--- config.mk ---
export PLATFORM = asap7
export DESIGN_NAME = bme280_uart_streamer
export DESIGN_NICKNAME = d
export VERILOG_FILES = /design/src/rtl/bme280_uart_streamer.sv
export SDC_FILE = /design/constraint.sdc
export NUM_CORES = 1
export LEC_CHECK = 0
export BUFFER_PORTS_ARGS = -buffer_cell BUFx2_ASAP7_75t_R
export CAP_MARGIN = 20
export CORE_ASPECT_RATIO = 1.2
export CORE_MARGIN = 1
export CORE_UTILIZATION = 45
export CORNER = BC
export CTS_CLUSTER_SIZE = 16
export DETAILED_ROUTE_END_ITERATION = 8
export GPL_TIMING_DRIVEN = 1
export PLACE_DENSITY_LB_ADDON = 0.25
export SETUP_SLACK_MARGIN = 2.0
export SYNTH_ARGS = -nofsm -noshare
export SYNTH_HDL_FRONTEND = slang
export SYNTH_SLANG_ARGS = --single-unit
--- constraint.sdc ---
# times in ps, capacitances in fF
create_clock -name clk -period 850 [get_ports clk]
set_input_delay 255 -clock clk [delete_from_list [all_inputs] [get_ports clk]]
set_output_delay 255 -clock clk [all_outputs]
set_load 2 [all_outputs]
--- src/rtl/bme280_uart_streamer.sv ---
// Buffers BME280 measurement frames in a small FIFO and streams each one as a
// 15-byte framed, checksummed packet on an 8N1 UART transmit line.
module bme280_uart_streamer #(
  parameter int         CLKS_PER_BIT = 434,
  parameter int         DEPTH        = 4,
  parameter logic [7:0] SYNC_BYTE    = 8'hA5
) (
  input  logic                     clk,
  input  logic                     reset_n,
  input  logic [95:0]              in_data,
  input  logic [1:0]               in_error,
  input  logic                     in_valid,
  output logic                     uart_tx,
  output logic                     busy,
  output logic [$clog2(DEPTH):0]   fifo_level,
  output logic [7:0]               drop_count
);

  localparam int PW = $clog2(DEPTH);
  localparam int LW = PW + 1;
  localparam int CW = $clog2(CLKS_PER_BIT);
  localparam logic [CW-1:0] CNT_MAX  = CW'(CLKS_PER_BIT - 1);
  localparam logic [LW-1:0] LVL_FULL = LW'(DEPTH);
  localparam logic [LW-1:0] LVL_ZERO = {LW{1'b0}};

  typedef enum logic [2:0] {IDLE, LOAD, START, DATA, STOP} state_t;

  state_t          state_r;
  logic [97:0]     mem_r [DEPTH];
  logic [PW-1:0]   wr_ptr_r, rd_ptr_r;
  logic [LW-1:0]   level_r;
  logic [7:0]      drop_r;
  logic            busy_r;
  logic            tx_r;
  logic [5:0]      seq_r;
  logic [119:0]    pkt_r;
  logic [3:0]      byte_idx_r;
  logic [2:0]      bit_idx_r;
  logic [CW-1:0]   clk_cnt_r;

  logic            full_s, push_s, pop_s, tick_s, last_s, idle_next_s;
  logic [LW-1:0]   level_next_s;
  logic [97:0]     head_s;
  logic [7:0]      hdr_s, cur_byte_s;

  function automatic logic [7:0] packet_checksum(input logic [7:0] hdr, input logic [95:0] data);
    logic [7:0] sum;
    sum = SYNC_BYTE + hdr;
    for (int i = 0; i < 12; i++) sum = sum + data[8*i +: 8];
    return sum;
  endfunction

  // Fullness is judged on the pre-edge level, so a push racing a pop on full still drops.
  always_comb begin
    full_s       = (level_r == LVL_FULL);
    push_s       = in_valid & ~full_s;
    pop_s        = (state_r == LOAD);
    tick_s       = (clk_cnt_r == CNT_MAX);
    last_s       = (state_r == STOP) & tick_s & (byte_idx_r == 4'd14);
    head_s       = mem_r[rd_ptr_r];
    hdr_s        = {seq_r, head_s[97:96]};
    cur_byte_s   = pkt_r[119:112];
    level_next_s = level_r + LW'(push_s) - LW'(pop_s);
    if (state_r == IDLE) idle_next_s = (level_r == LVL_ZERO);
    else                 idle_next_s = last_s;
  end

  // Frame storage (no reset needed: entries are only read after being written).
  always_ff @(posedge clk) begin
    if (push_s) mem_r[wr_ptr_r] <= {in_error, in_data};
  end

  // FIFO pointers, level, drop counter and busy flag.
  always_ff @(posedge clk or negedge reset_n) begin
    if (!reset_n) begin
      wr_ptr_r <= {PW{1'b0}};
      rd_ptr_r <= {PW{1'b0}};
      level_r  <= LVL_ZERO;
      drop_r   <= 8'd0;
      busy_r   <= 1'b0;
    end else begin
      if (push_s) wr_ptr_r <= wr_ptr_r + PW'(1);
      if (pop_s)  rd_ptr_r <= rd_ptr_r + PW'(1);
      if (in_valid && full_s && (drop_r != 8'hFF)) drop_r <= drop_r + 8'd1;
      level_r <= level_next_s;
      busy_r  <= (level_next_s != LVL_ZERO) | ~idle_next_s;
    end
  end

  // Packet FSM with registered serial output.
  always_ff @(posedge clk or negedge reset_n) begin
    if (!reset_n) begin
      state_r    <= IDLE;
      tx_r       <= 1'b1;
      seq_r      <= 6'd0;
      pkt_r      <= 120'd0;
      byte_idx_r <= 4'd0;
      bit_idx_r  <= 3'd0;
      clk_cnt_r  <= {CW{1'b0}};
    end else begin
      case (state_r)
        IDLE: begin
          tx_r <= 1'b1;
          if (level_r != LVL_ZERO) state_r <= LOAD;
        end
        LOAD: begin
          pkt_r      <= {SYNC_BYTE, hdr_s, head_s[95:0], packet_checksum(hdr_s, head_s[95:0])};
          byte_idx_r <= 4'd0;
          clk_cnt_r  <= {CW{1'b0}};
          tx_r       <= 1'b0;
          state_r    <= START;
        end
        START: begin
          if (tick_s) begin
            clk_cnt_r <= {CW{1'b0}};
            bit_idx_r <= 3'd0;
            tx_r      <= cur_byte_s[0];
            state_r   <= DATA;
          end else begin
            clk_cnt_r <= clk_cnt_r + CW'(1);
          end
        end
        DATA: begin
          if (tick_s) begin
            clk_cnt_r <= {CW{1'b0}};
            if (bit_idx_r == 3'd7) begin
              tx_r    <= 1'b1;
              state_r <= STOP;
            end else begin
              bit_idx_r <= bit_idx_r + 3'd1;
              tx_r      <= cur_byte_s[bit_idx_r + 3'd1];
            end
          end else begin
            clk_cnt_r <= clk_cnt_r + CW'(1);
          end
        end
        STOP: begin
          if (tick_s) begin
            clk_cnt_r <= {CW{1'b0}};
            if (byte_idx_r < 4'd14) begin
              byte_idx_r <= byte_idx_r + 4'd1;
              pkt_r      <= {pkt_r[111:0], 8'h00};
              tx_r       <= 1'b0;
              state_r    <= START;
            end else begin
              seq_r   <= seq_r + 6'd1;
              state_r <= IDLE;
            end
          end else begin
            clk_cnt_r <= clk_cnt_r + CW'(1);
          end
        end
        default: begin
          tx_r    <= 1'b1;
          state_r <= IDLE;
        end
      endcase
    end
  end

  assign uart_tx    = tx_r;
  assign busy       = busy_r;
  assign fifo_level = level_r;
  assign drop_count = drop_r;

endmodule

==> flow_summary.json, run 1 <==
{
  "outcome": "finished with violations",
  "violations": "max-slew violations",
  "yosysTopAreaCellShare": 0.284,
  "seq_area_frac_synth": 0.437,
  "critPathRequiredTime_ps": 906,
  "grt_max_degree": 233,
  "yosys_most_used_dff": "DFFHQNx1",
  "endpoint_kind": "register",
  "fin_hold_ws_ps": 36.9,
  "ys_types": 39,
  "wl_per_cell_um": 2.54,
  "clock_skew_ps": 8.01,
  "clk_path_buf_depth": 3,
  "grt_pass1_wl_um": 13100,
  "numPortBuffers": 113,
  "tightest_slew_ps": 330,
  "antenna_left": 0,
  "num_antenna_cells": 0,
  "r2r-end": "pkt_r[6]",
  "path_class": "reg2reg",
  "final_nets": 3250,
  "use_m4": 0.0200,
  "ctsResizeCount": 0,
  "ys_ff_latch": 554,
  "r2r_start": "rd_ptr_r[1]",
  "core_um2": 891,
  "cp_max_fo": 98,
  "min_path_cells": 1,
  "r2r_slack_ps": 11,
  "grt-ovfl-total": 0,
  "final.min_clock_period_ps": 839,
  "yosys_warnings": 1,
  "synth_top_cells_by_area": "DFFHQNx1 28%, DFFASRHQNx1 15%, AO21x1 10%",
  "dieHeight_um": 34.8,
  "synth_area_um2": 403,
  "die_w_um": 29.3,
  "clkTransAtPathRegs_ps": 12,
  "cts.sinks": 554,
  "drv_cap": 0,
  "io_pins": 114,
  "post-cts-setup-buffers": 0,
  "hold_end": "pkt_r[112]",
  "hp-class": "reg2reg",
  "clk-insertion-delay-late_ps": 76,
  "place_hpwl_um": 5840,
  "relSlewSlack": -0.0299,
  "startpoint_type": "register",
  "clock.fmax_ghz": 1.19,
  "worstPathArrival_ps": 895,
  "vias": 25600,
  "gp_congestion": 0.570,
  "drive_gt1_frac": 0.198,
  "drt_wl_total_um": 8640,
  "cts-root-buf": "BUFx8",
  "die_area_mm2": 0.00102,
  "synth-async-reset-ratio": 0.292,
  "synthTopCellsByCount": "478 x AO21x1, 476 x NOR2x1, 392 x DFFHQNx1",
  "hold_viol_final": 0,
  "cts_buffers": 40,
  "cts_hold_buf": 0,
  "min_from": "pkt_r[104]",
  "busiest_layer": "M2",
  "firstDrtPassIters": 7,
  "m2_usage": 0.229,
  "final-setup-viol-count": 0,
  "finalMaxSlewViolations": 12,
  "grt_usage": 0.100,
  "grt_pass1_vias": 23600,
  "period_share": 0.987,
  "yosysTopAreaCell": "DFFHQNx1",
  "htree_levels": 2,
  "initialDrtViolationCount": 568,
  "vias_per_cell": 7.53,
  "num_rows": 121,
  "syn_avg_cell_area_um2": 0.137,
  "syn_to_final_growth_pct": 7.18,
  "drc": 0,
  "reg2regPathDepth": 22,
  "start_util": 0.452,
  "grt_use_m3": 0.218,
  "synth_cells": 2932,
  "cts_tree": "done",
  "yosysMostFrequentCell": "AO21x1"
}
==> worst max-delay path by stage <==
stage,startpoint,to,slack [ps],cells after the start
after global placement,rd_ptr_r[1],pkt_r[7],124,20
after global routing,rd_ptr_r[1],pkt_r[6],-17,22
after floorplan,rd_ptr_r[1],pkt_r[7],160,23
final,rd_ptr_r[1],pkt_r[6],11,22
after CTS,rd_ptr_r[1],pkt_r[7],111,20
after detailed placement,rd_ptr_r[1],pkt_r[6],118,20
==> through the flow <==
step | utilization | setup WS (ps) | TNS [ps] | std cells | instance area, µm²
4_1_cts | 0.483 | 111 | 0 | 3400 | 430
3_5_place_dp | 0.466 | 118 | 0 | 3338 | 416
3_3_place_gp | 0.466 | 124 | 0 | 3338 | 416
2_1_floorplan | - | 160 | 0 | 3093 | 410
6_report | 0.484 | 11.2 | 0 | 3404 | 431
5_1_grt | 0.484 | -16.9 | -26.2 | 3404 | 431
==> flip-flops by register name, summed over array words and instances (netlist names) <==
register and count:
rd_ptr_r 2, state_r 3, drop_count 8, mem_r 392
fifo_level 3, pkt_r 120, wr_ptr_r 2, bit_idx_r 3
seq_r 6, clk_cnt_r 9, byte_idx_r 4, uart_tx 1
busy 1
==> cells in the final DEF, fill, tap and decap left out, types with 49 or more instances in the layout <==
cell / netlist / routed
INVx1: 296 / 296
OA211x2: 142 / 142
BUFx2: 183 / 130
OA21x2: 49 / 49
DFFHQNx1: 392 / 392
OR2x2: 62 / 62
DFFASRHQNx1: 162 / 162
AO21x1: 478 / 478
TIEHIx1: 1 / 162
FAx1: 68 / 68
OAI21x1: 100 / 100
NOR2x1: 476 / 476
NAND2x1: 164 / 163
==> critical path, cell delays in order, from the launching register on <==
cell and delay [ps]:
DFFASRHQNx1 59, BUFx24 29, BUFx16f 18, BUFx24 58, NAND2x1 17, OA211x2 21, AO21x1 19, FAx1 62
FAx1 63, FAx1 39, INVx1 16, FAx1 29, INVx1 13, FAx1 56, FAx1 70, AND2x2 28
FAx1 32, OR2x2 24, AO21x1 13, AO21x1 13, OA21x2 16, XNOR2x2 25, OAI22x1 10
==> logic make-up after synthesis <==
| group | count (synthesis) | synth area share |
|---|---|---|
| AND/OR/NAND/NOR | 816 | 0.179 |
| adder cells (fa/ha/maj) | 71 | 0.0355 |
| buffers and inverters | 497 | 0.0693 |
| other | 1 | 0.000109 |
| XOR/XNOR | 45 | 0.0179 |
| flip-flops | 554 | 0.437 |
| AO/OA/AOI/OAI | 948 | 0.261 |
==> layout make-up <==
| class | instances | area (µm²) |
|---|---|---|
| Fill cell | 4436 | 460 |
| Clock inverter | 4 | 1.06 |
| Inverter | 298 | 13.1 |
| Clock buffer | 58 | 13.4 |
| Timing Repair Buffer | 145 | 12.9 |
| Tie cell | 162 | 7.09 |
| Tap cell | 303 | 8.84 |
| Multi-Input combinational cell | 1880 | 199 |
| Sequential cell | 554 | 176 |
==> layer usage <==
metal  part of all wire  wire (µm)
M2                 0.38       3270
M3                 0.52       4480
M4                0.078        676
M5                0.024        211
M6              0.00023          2
M7                    0          0
Power of run 1 is not shown: default switching activity piles up to over one toggle a cycle in this logic, so the estimate is an artifact.
==> run 2: changes to the inputs <==
==> constraint.sdc (replaced) <==
# times in ps, capacitances in fF
create_clock -name clk -period 850 [get_ports clk]
set_input_delay 170 -clock clk [delete_from_list [all_inputs] [get_ports clk]]
set_output_delay 170 -clock clk [all_outputs]
set_load 2 [all_outputs]
==> run 2 against run 1 <==
Effect of this change: the run still ends with max-slew violations unresolved; critical path depth is 2 lower; design area down 0.13%; first-iteration DRC count is 20% higher; non-clock buffer count is the same; via count rose by 0.29%; sequential cell count stayed put; fmax up 5.9%; sequential share of layout area increased by 0.051 points; die area did not move; critical path type unchanged; highest routed layer is now M7.
==> flow_summary.json, run 2 (synthesis gave the netlist of run 1 again) <==
{
  "outcome": "finished with violations",
  "violations": "max-slew violations",
  "min_path_cells": 1,
  "io_pins": 114,
  "critPathRequiredTime_ps": 908,
  "grt_max_degree": 112,
  "firstDrtPassIters": 4,
  "post-cts-setup-buffers": 0,
  "period_share": 0.932,
  "hold_end": "pkt_r[115]",
  "final_nets": 3250,
  "crit_chain": "BUFx6f -> NAND2x1 -> OA211x2 -> AO21x1 -> FAx1 -> FAx1 -> FAx1 -> INVx1 -> FAx1 -> INVx1 -> FAx1 -> FAx1 -> INVx1 -> OR3x1 -> AOI211x1 -> AND4x1 -> OA21x2 -> OR3x1 -> AND4x1 -> AO221x1",
  "cts.sinks": 554,
  "m3_length_um": 4440,
  "finalMaxSlewViolations": 38,
  "regMostFlops": "mem_r",
  "reg2regPathDepth": 20,
  "tightest_slew_ps": 357,
  "worstPathArrival_ps": 850,
  "top_layer_used": "M7",
  "place_hpwl_um": 5900,
  "core_um2": 891,
  "final-setup-viol-count": 0,
  "final.min_clock_period_ps": 792,
  "largest_reg_flops": 392,
  "drc": 0,
  "path_buf_inv": 4,
  "rsz0062_at_grt": "false",
  "die_area_mm2": 0.00102,
  "grt_usage": 0.100,
  "fill_cells": 4436,
  "wl_m2_um": 3290,
  "ctsResizeCount": 0,
  "endpoint_kind": "register",
  "drive_gt1_frac": 0.198,
  "r2r_slack_ps": 58,
  "start_util": 0.452,
  "clk_path_buf_depth": 3,
  "cts_hold_buf": 0,
  "grt_pass1_wl_um": 13100,
  "antenna_left": 0,
  "clkTransAtPathRegs_ps": 12,
  "r2r-end": "pkt_r[7]",
  "crit_top_cell": "FAx1",
  "hp-class": "reg2reg",
  "cp_max_fo": 101,
  "drv_cap": 0,
  "r2r_start": "rd_ptr_r[1]",
  "grt-ovfl-total": 0,
  "clock_skew_ps": 8.95,
  "layoutNonFillerInstCount": 3404,
  "startpoint_type": "register",
  "postPlaceCellArea_um2": 416,
  "final_common_cell": "AO21x1",
  "critPathSlowestCell": "FAx1",
  "fin_tns_setup_ps": 0,
  "wl_per_cell_um": 2.53,
  "stdcell_area_um2": 431,
  "route.m4.wl_um": 647,
  "path_class": "reg2reg",
  "syn_to_final_growth_pct": 7.04,
  "numPortBuffers": 113,
  "num_rows": 121,
  "vias": 25700,
  "cts_buffers": 40,
  "setup_slack_ps": 58.1,
  "cts_tree": "done",
  "initialDrtViolationCount": 681,
  "grt_pass1_vias": 23700,
  "cts-root-buf": "BUFx8",
  "relSlewSlack": -0.115,
  "place_ws_ps": 104,
  "clock.fmax_ghz": 1.26,
  "drt_wl_total_um": 8600,
  "clk-insertion-delay-late_ps": 75,
  "min_from": "pkt_r[107]",
  "crit_family": "adder cells",
  "gp_congestion": 0.572,
  "dieHeight_um": 34.8,
  "num_antenna_cells": 0,
  "die_w_um": 29.3,
  "hold_viol_final": 0,
  "reg_top3": "mem_r: 392 flops, pkt_r: 120 flops, clk_cnt_r: 9 flops",
  "placedCellCount": 3342,
  "vias_per_cell": 7.55,
  "slowest_delay_ps": 80,
  "htree_levels": 2,
  "final_cell_mix": "478 x AO21x1, 476 x NOR2x1, 392 x DFFHQNx1"
}
[run 2: worst max path at each step]
stage	from	endpoint	slack, ps	depth (start not counted)
after CTS	rd_ptr_r[1]	pkt_r[6]	104	19
final	rd_ptr_r[1]	pkt_r[7]	58	20
after global placement	rd_ptr_r[1]	pkt_r[7]	116	20
after detailed placement	rd_ptr_r[1]	pkt_r[6]	104	19
after global routing	rd_ptr_r[1]	pkt_r[6]	43	19
after floorplan	rd_ptr_r[1]	pkt_r[7]	160	23
[run 2: routing by layer]
metal,vias up,global-route usage
M1,9732,-
M2,14600,0.229
M3,1191,0.217
M4,143,0.0205
M5,4,0.0179
M6,2,0
M7,-,0
[run 2: final cells by class]
class,count,area (µm²),share of cell area
clock buffer,61,14.5,0.0336
clock inverter,1,0.379,0.000880
inverter,298,13.1,0.0304
multi-input combinational,1880,199,0.463
sequential,554,176,0.408
tap,303,8.84,0.0205
tie,162,7.09,0.0164
timing repair buffer,145,12.0,0.0278
[run 2: per-stage QoR]
| stage | hold slack, ps | util |
|---|---|---|
| 3_3_place_gp | 37.6 | 0.467 |
| 2_1_floorplan | 36.6 | - |
| 4_1_cts | 35.8 | 0.484 |
| 6_report | 34.7 | 0.484 |
| 3_5_place_dp | 38.0 | 0.467 |
| 5_1_grt | 37.0 | 0.484 |
Power of run 2 is left out for the same reason.
==> run 3: changes to the inputs <==
--- a/config.mk
+++ b/config.mk
@@ -6,14 +6,13 @@
 export NUM_CORES = 1
 export LEC_CHECK = 0
 export BUFFER_PORTS_ARGS = -buffer_cell BUFx2_ASAP7_75t_R
-export CAP_MARGIN = 20
+export CAP_MARGIN = 30
 export CORE_ASPECT_RATIO = 1.2
 export CORE_MARGIN = 1
 export CORE_UTILIZATION = 45
 export CORNER = BC
 export CTS_CLUSTER_SIZE = 16
 export DETAILED_ROUTE_END_ITERATION = 8
-export GPL_TIMING_DRIVEN = 1
 export PLACE_DENSITY_LB_ADDON = 0.25
 export SETUP_SLACK_MARGIN = 2.0
 export SYNTH_ARGS = -nofsm -noshare
==> constraint.sdc (replaced) <==
# times in ps, capacitances in fF
create_clock -name clk -period 990 [get_ports clk]
set_input_delay 198 -clock clk [delete_from_list [all_inputs] [get_ports clk]]
set_output_delay 198 -clock clk [all_outputs]
set_load 2 [all_outputs]
==> run 3 against run 2 <==
Effect of this change: the flow now finishes without violations; register-to-register slack gained 140 ps; non-clock buffer count shrank 4; first-iteration DRC count shrank 2.9%; global-route usage grew 0.13 points; sequential share of layout area is essentially flat; critical path depth grew 1; critical path type unchanged; critical endpoint unchanged; largest cell class unchanged.
==> flow_summary.json, run 3 (synthesis gave the netlist of run 1 again) <==
{
  "numPortBuffers": 113,
  "outcome": "complete, no violations",
  "grt_pass1_wl_um": 13200,
  "htree_levels": 2,
  "dieHeight_um": 34.8,
  "gp_congestion": 0.593,
  "rsz0062_at_grt": "false",
  "grt_pass1_vias": 23900,
  "critPathRequiredTime_ps": 1049,
  "regMostFlops": "mem_r",
  "grt-ovfl-total": 0,
  "crit_top_cell": "FAx1",
  "drive_gt1_frac": 0.197,
  "worstPathArrival_ps": 852,
  "die_w_um": 29.3,
  "core_um2": 891,
  "hold_viol_final": 0,
  "clock.fmax_ghz": 1.26,
  "final_cell_mix": "478 x AO21x1, 476 x NOR2x1, 392 x DFFHQNx1",
  "critPathSlowestCell": "FAx1",
  "fin_tns_setup_ps": 0,
  "grt_usage": 0.101,
  "wl_per_cell_um": 2.55,
  "antenna_left": 0,
  "clkTransAtPathRegs_ps": 12,
  "clk_path_buf_depth": 3,
  "vias": 25900,
  "cts-root-buf": "BUFx8",
  "start_util": 0.452,
  "drc": 0,
  "ctsResizeCount": 0,
  "final_nets": 3246,
  "num_rows": 121,
  "path_class": "reg2reg",
  "reg_top3": "mem_r: 392 flops, pkt_r: 120 flops, clk_cnt_r: 9 flops",
  "cts_buffers": 40,
  "final_common_cell": "AO21x1",
  "crit_family": "adder cells",
  "final-setup-viol-count": 0,
  "relSlewSlack": 0.213,
  "period_share": 0.800,
  "place_hpwl_um": 5820,
  "post-cts-setup-buffers": 0,
  "startpoint_type": "register",
  "path_buf_inv": 5,
  "clk-insertion-delay-late_ps": 77,
  "die_area_mm2": 0.00102,
  "cp_max_fo": 85,
  "vias_per_cell": 7.60,
  "io_pins": 114,
  "num_antenna_cells": 0,
  "largest_reg_flops": 392,
  "firstDrtPassIters": 4,
  "final.min_clock_period_ps": 792,
  "crit_chain": "BUFx6f -> BUFx16f -> NAND2x1 -> OA211x2 -> AO21x1 -> FAx1 -> FAx1 -> FAx1 -> INVx1 -> FAx1 -> INVx1 -> FAx1 -> FAx1 -> INVx1 -> OR3x1 -> AOI211x1 -> AND4x1 -> OA21x2 -> OR3x1 -> AND4x1 -> AO221x1",
  "initialDrtViolationCount": 661,
  "slowest_delay_ps": 76,
  "cts.sinks": 554,
  "tightest_slew_ps": 252,
  "clock_skew_ps": 11.0,
  "cts_tree": "done",
  "drt_wl_total_um": 8690,
  "drv_cap": 0,
  "syn_to_final_growth_pct": 7.07,
  "grt_max_degree": 142,
  "cts_hold_buf": 0,
  "hp-class": "reg2reg",
  "finalMaxSlewViolations": 0,
  "endpoint_kind": "register"
}
-- run 3: cell types whose count changed in the layout (fill, tap and decap cells not counted) --
cell,before,now
BUFx3,20,14
INVx8,0,1
BUFx6f,12,9
INVx2,1,2
BUFx16f,38,41
BUFx8,5,6
BUFx4f,0,1
BUFx24,1,0
BUFx2,130,131
-- run 3: final timing paths --
path	depth (start not counted)	start	end	slack [ps]
hold / removal	1	pkt_r[106]	pkt_r[114]	37
min in group asynchronous	1	reset_n	busy	133
setup / recovery	21	rd_ptr_r[1]	pkt_r[7]	198
hold reg to reg	1	pkt_r[106]	pkt_r[114]	37
max in group asynchronous	3	reset_n	pkt_r[71]	695
setup reg to reg	21	rd_ptr_r[1]	pkt_r[7]	198
-- run 3: metrics by stage --
stage | worst slack (ps) | instance area (µm²) | hold slack (ps) | cells | utilization
2_1_floorplan | 300 | 410 | 36.6 | 3093 | -
5_1_grt | 178 | 431 | 39.0 | 3402 | 0.484
6_report | 198 | 431 | 37.4 | 3402 | 0.484
4_1_cts | 217 | 429 | 38.1 | 3396 | 0.482
3_5_place_dp | 218 | 415 | 37.7 | 3332 | 0.465
3_3_place_gp | 225 | 415 | 37.6 | 3332 | 0.465
-- run 3: area by class of cell --
cell class	instances	area (µm²)
Clock inverter	3	0.583
Tie cell	162	7.09
Multi-Input combinational cell	1880	199
Tap cell	303	8.84
Fill cell	4367	460
Inverter	298	13.1
Timing Repair Buffer	141	12.6
Clock buffer	61	13.8
Sequential cell	554	176
-- run 3: per-layer routing --
layer,routed length [µm],GRT usage,vias up
M1,-,-,9724
M2,3230,0.227,14600
M3,4470,0.221,1354
M4,742,0.0228,182
M5,255,0.0213,0
M6,0,0,0
M7,0,0,-
Power of run 3 is left out for the same reason.
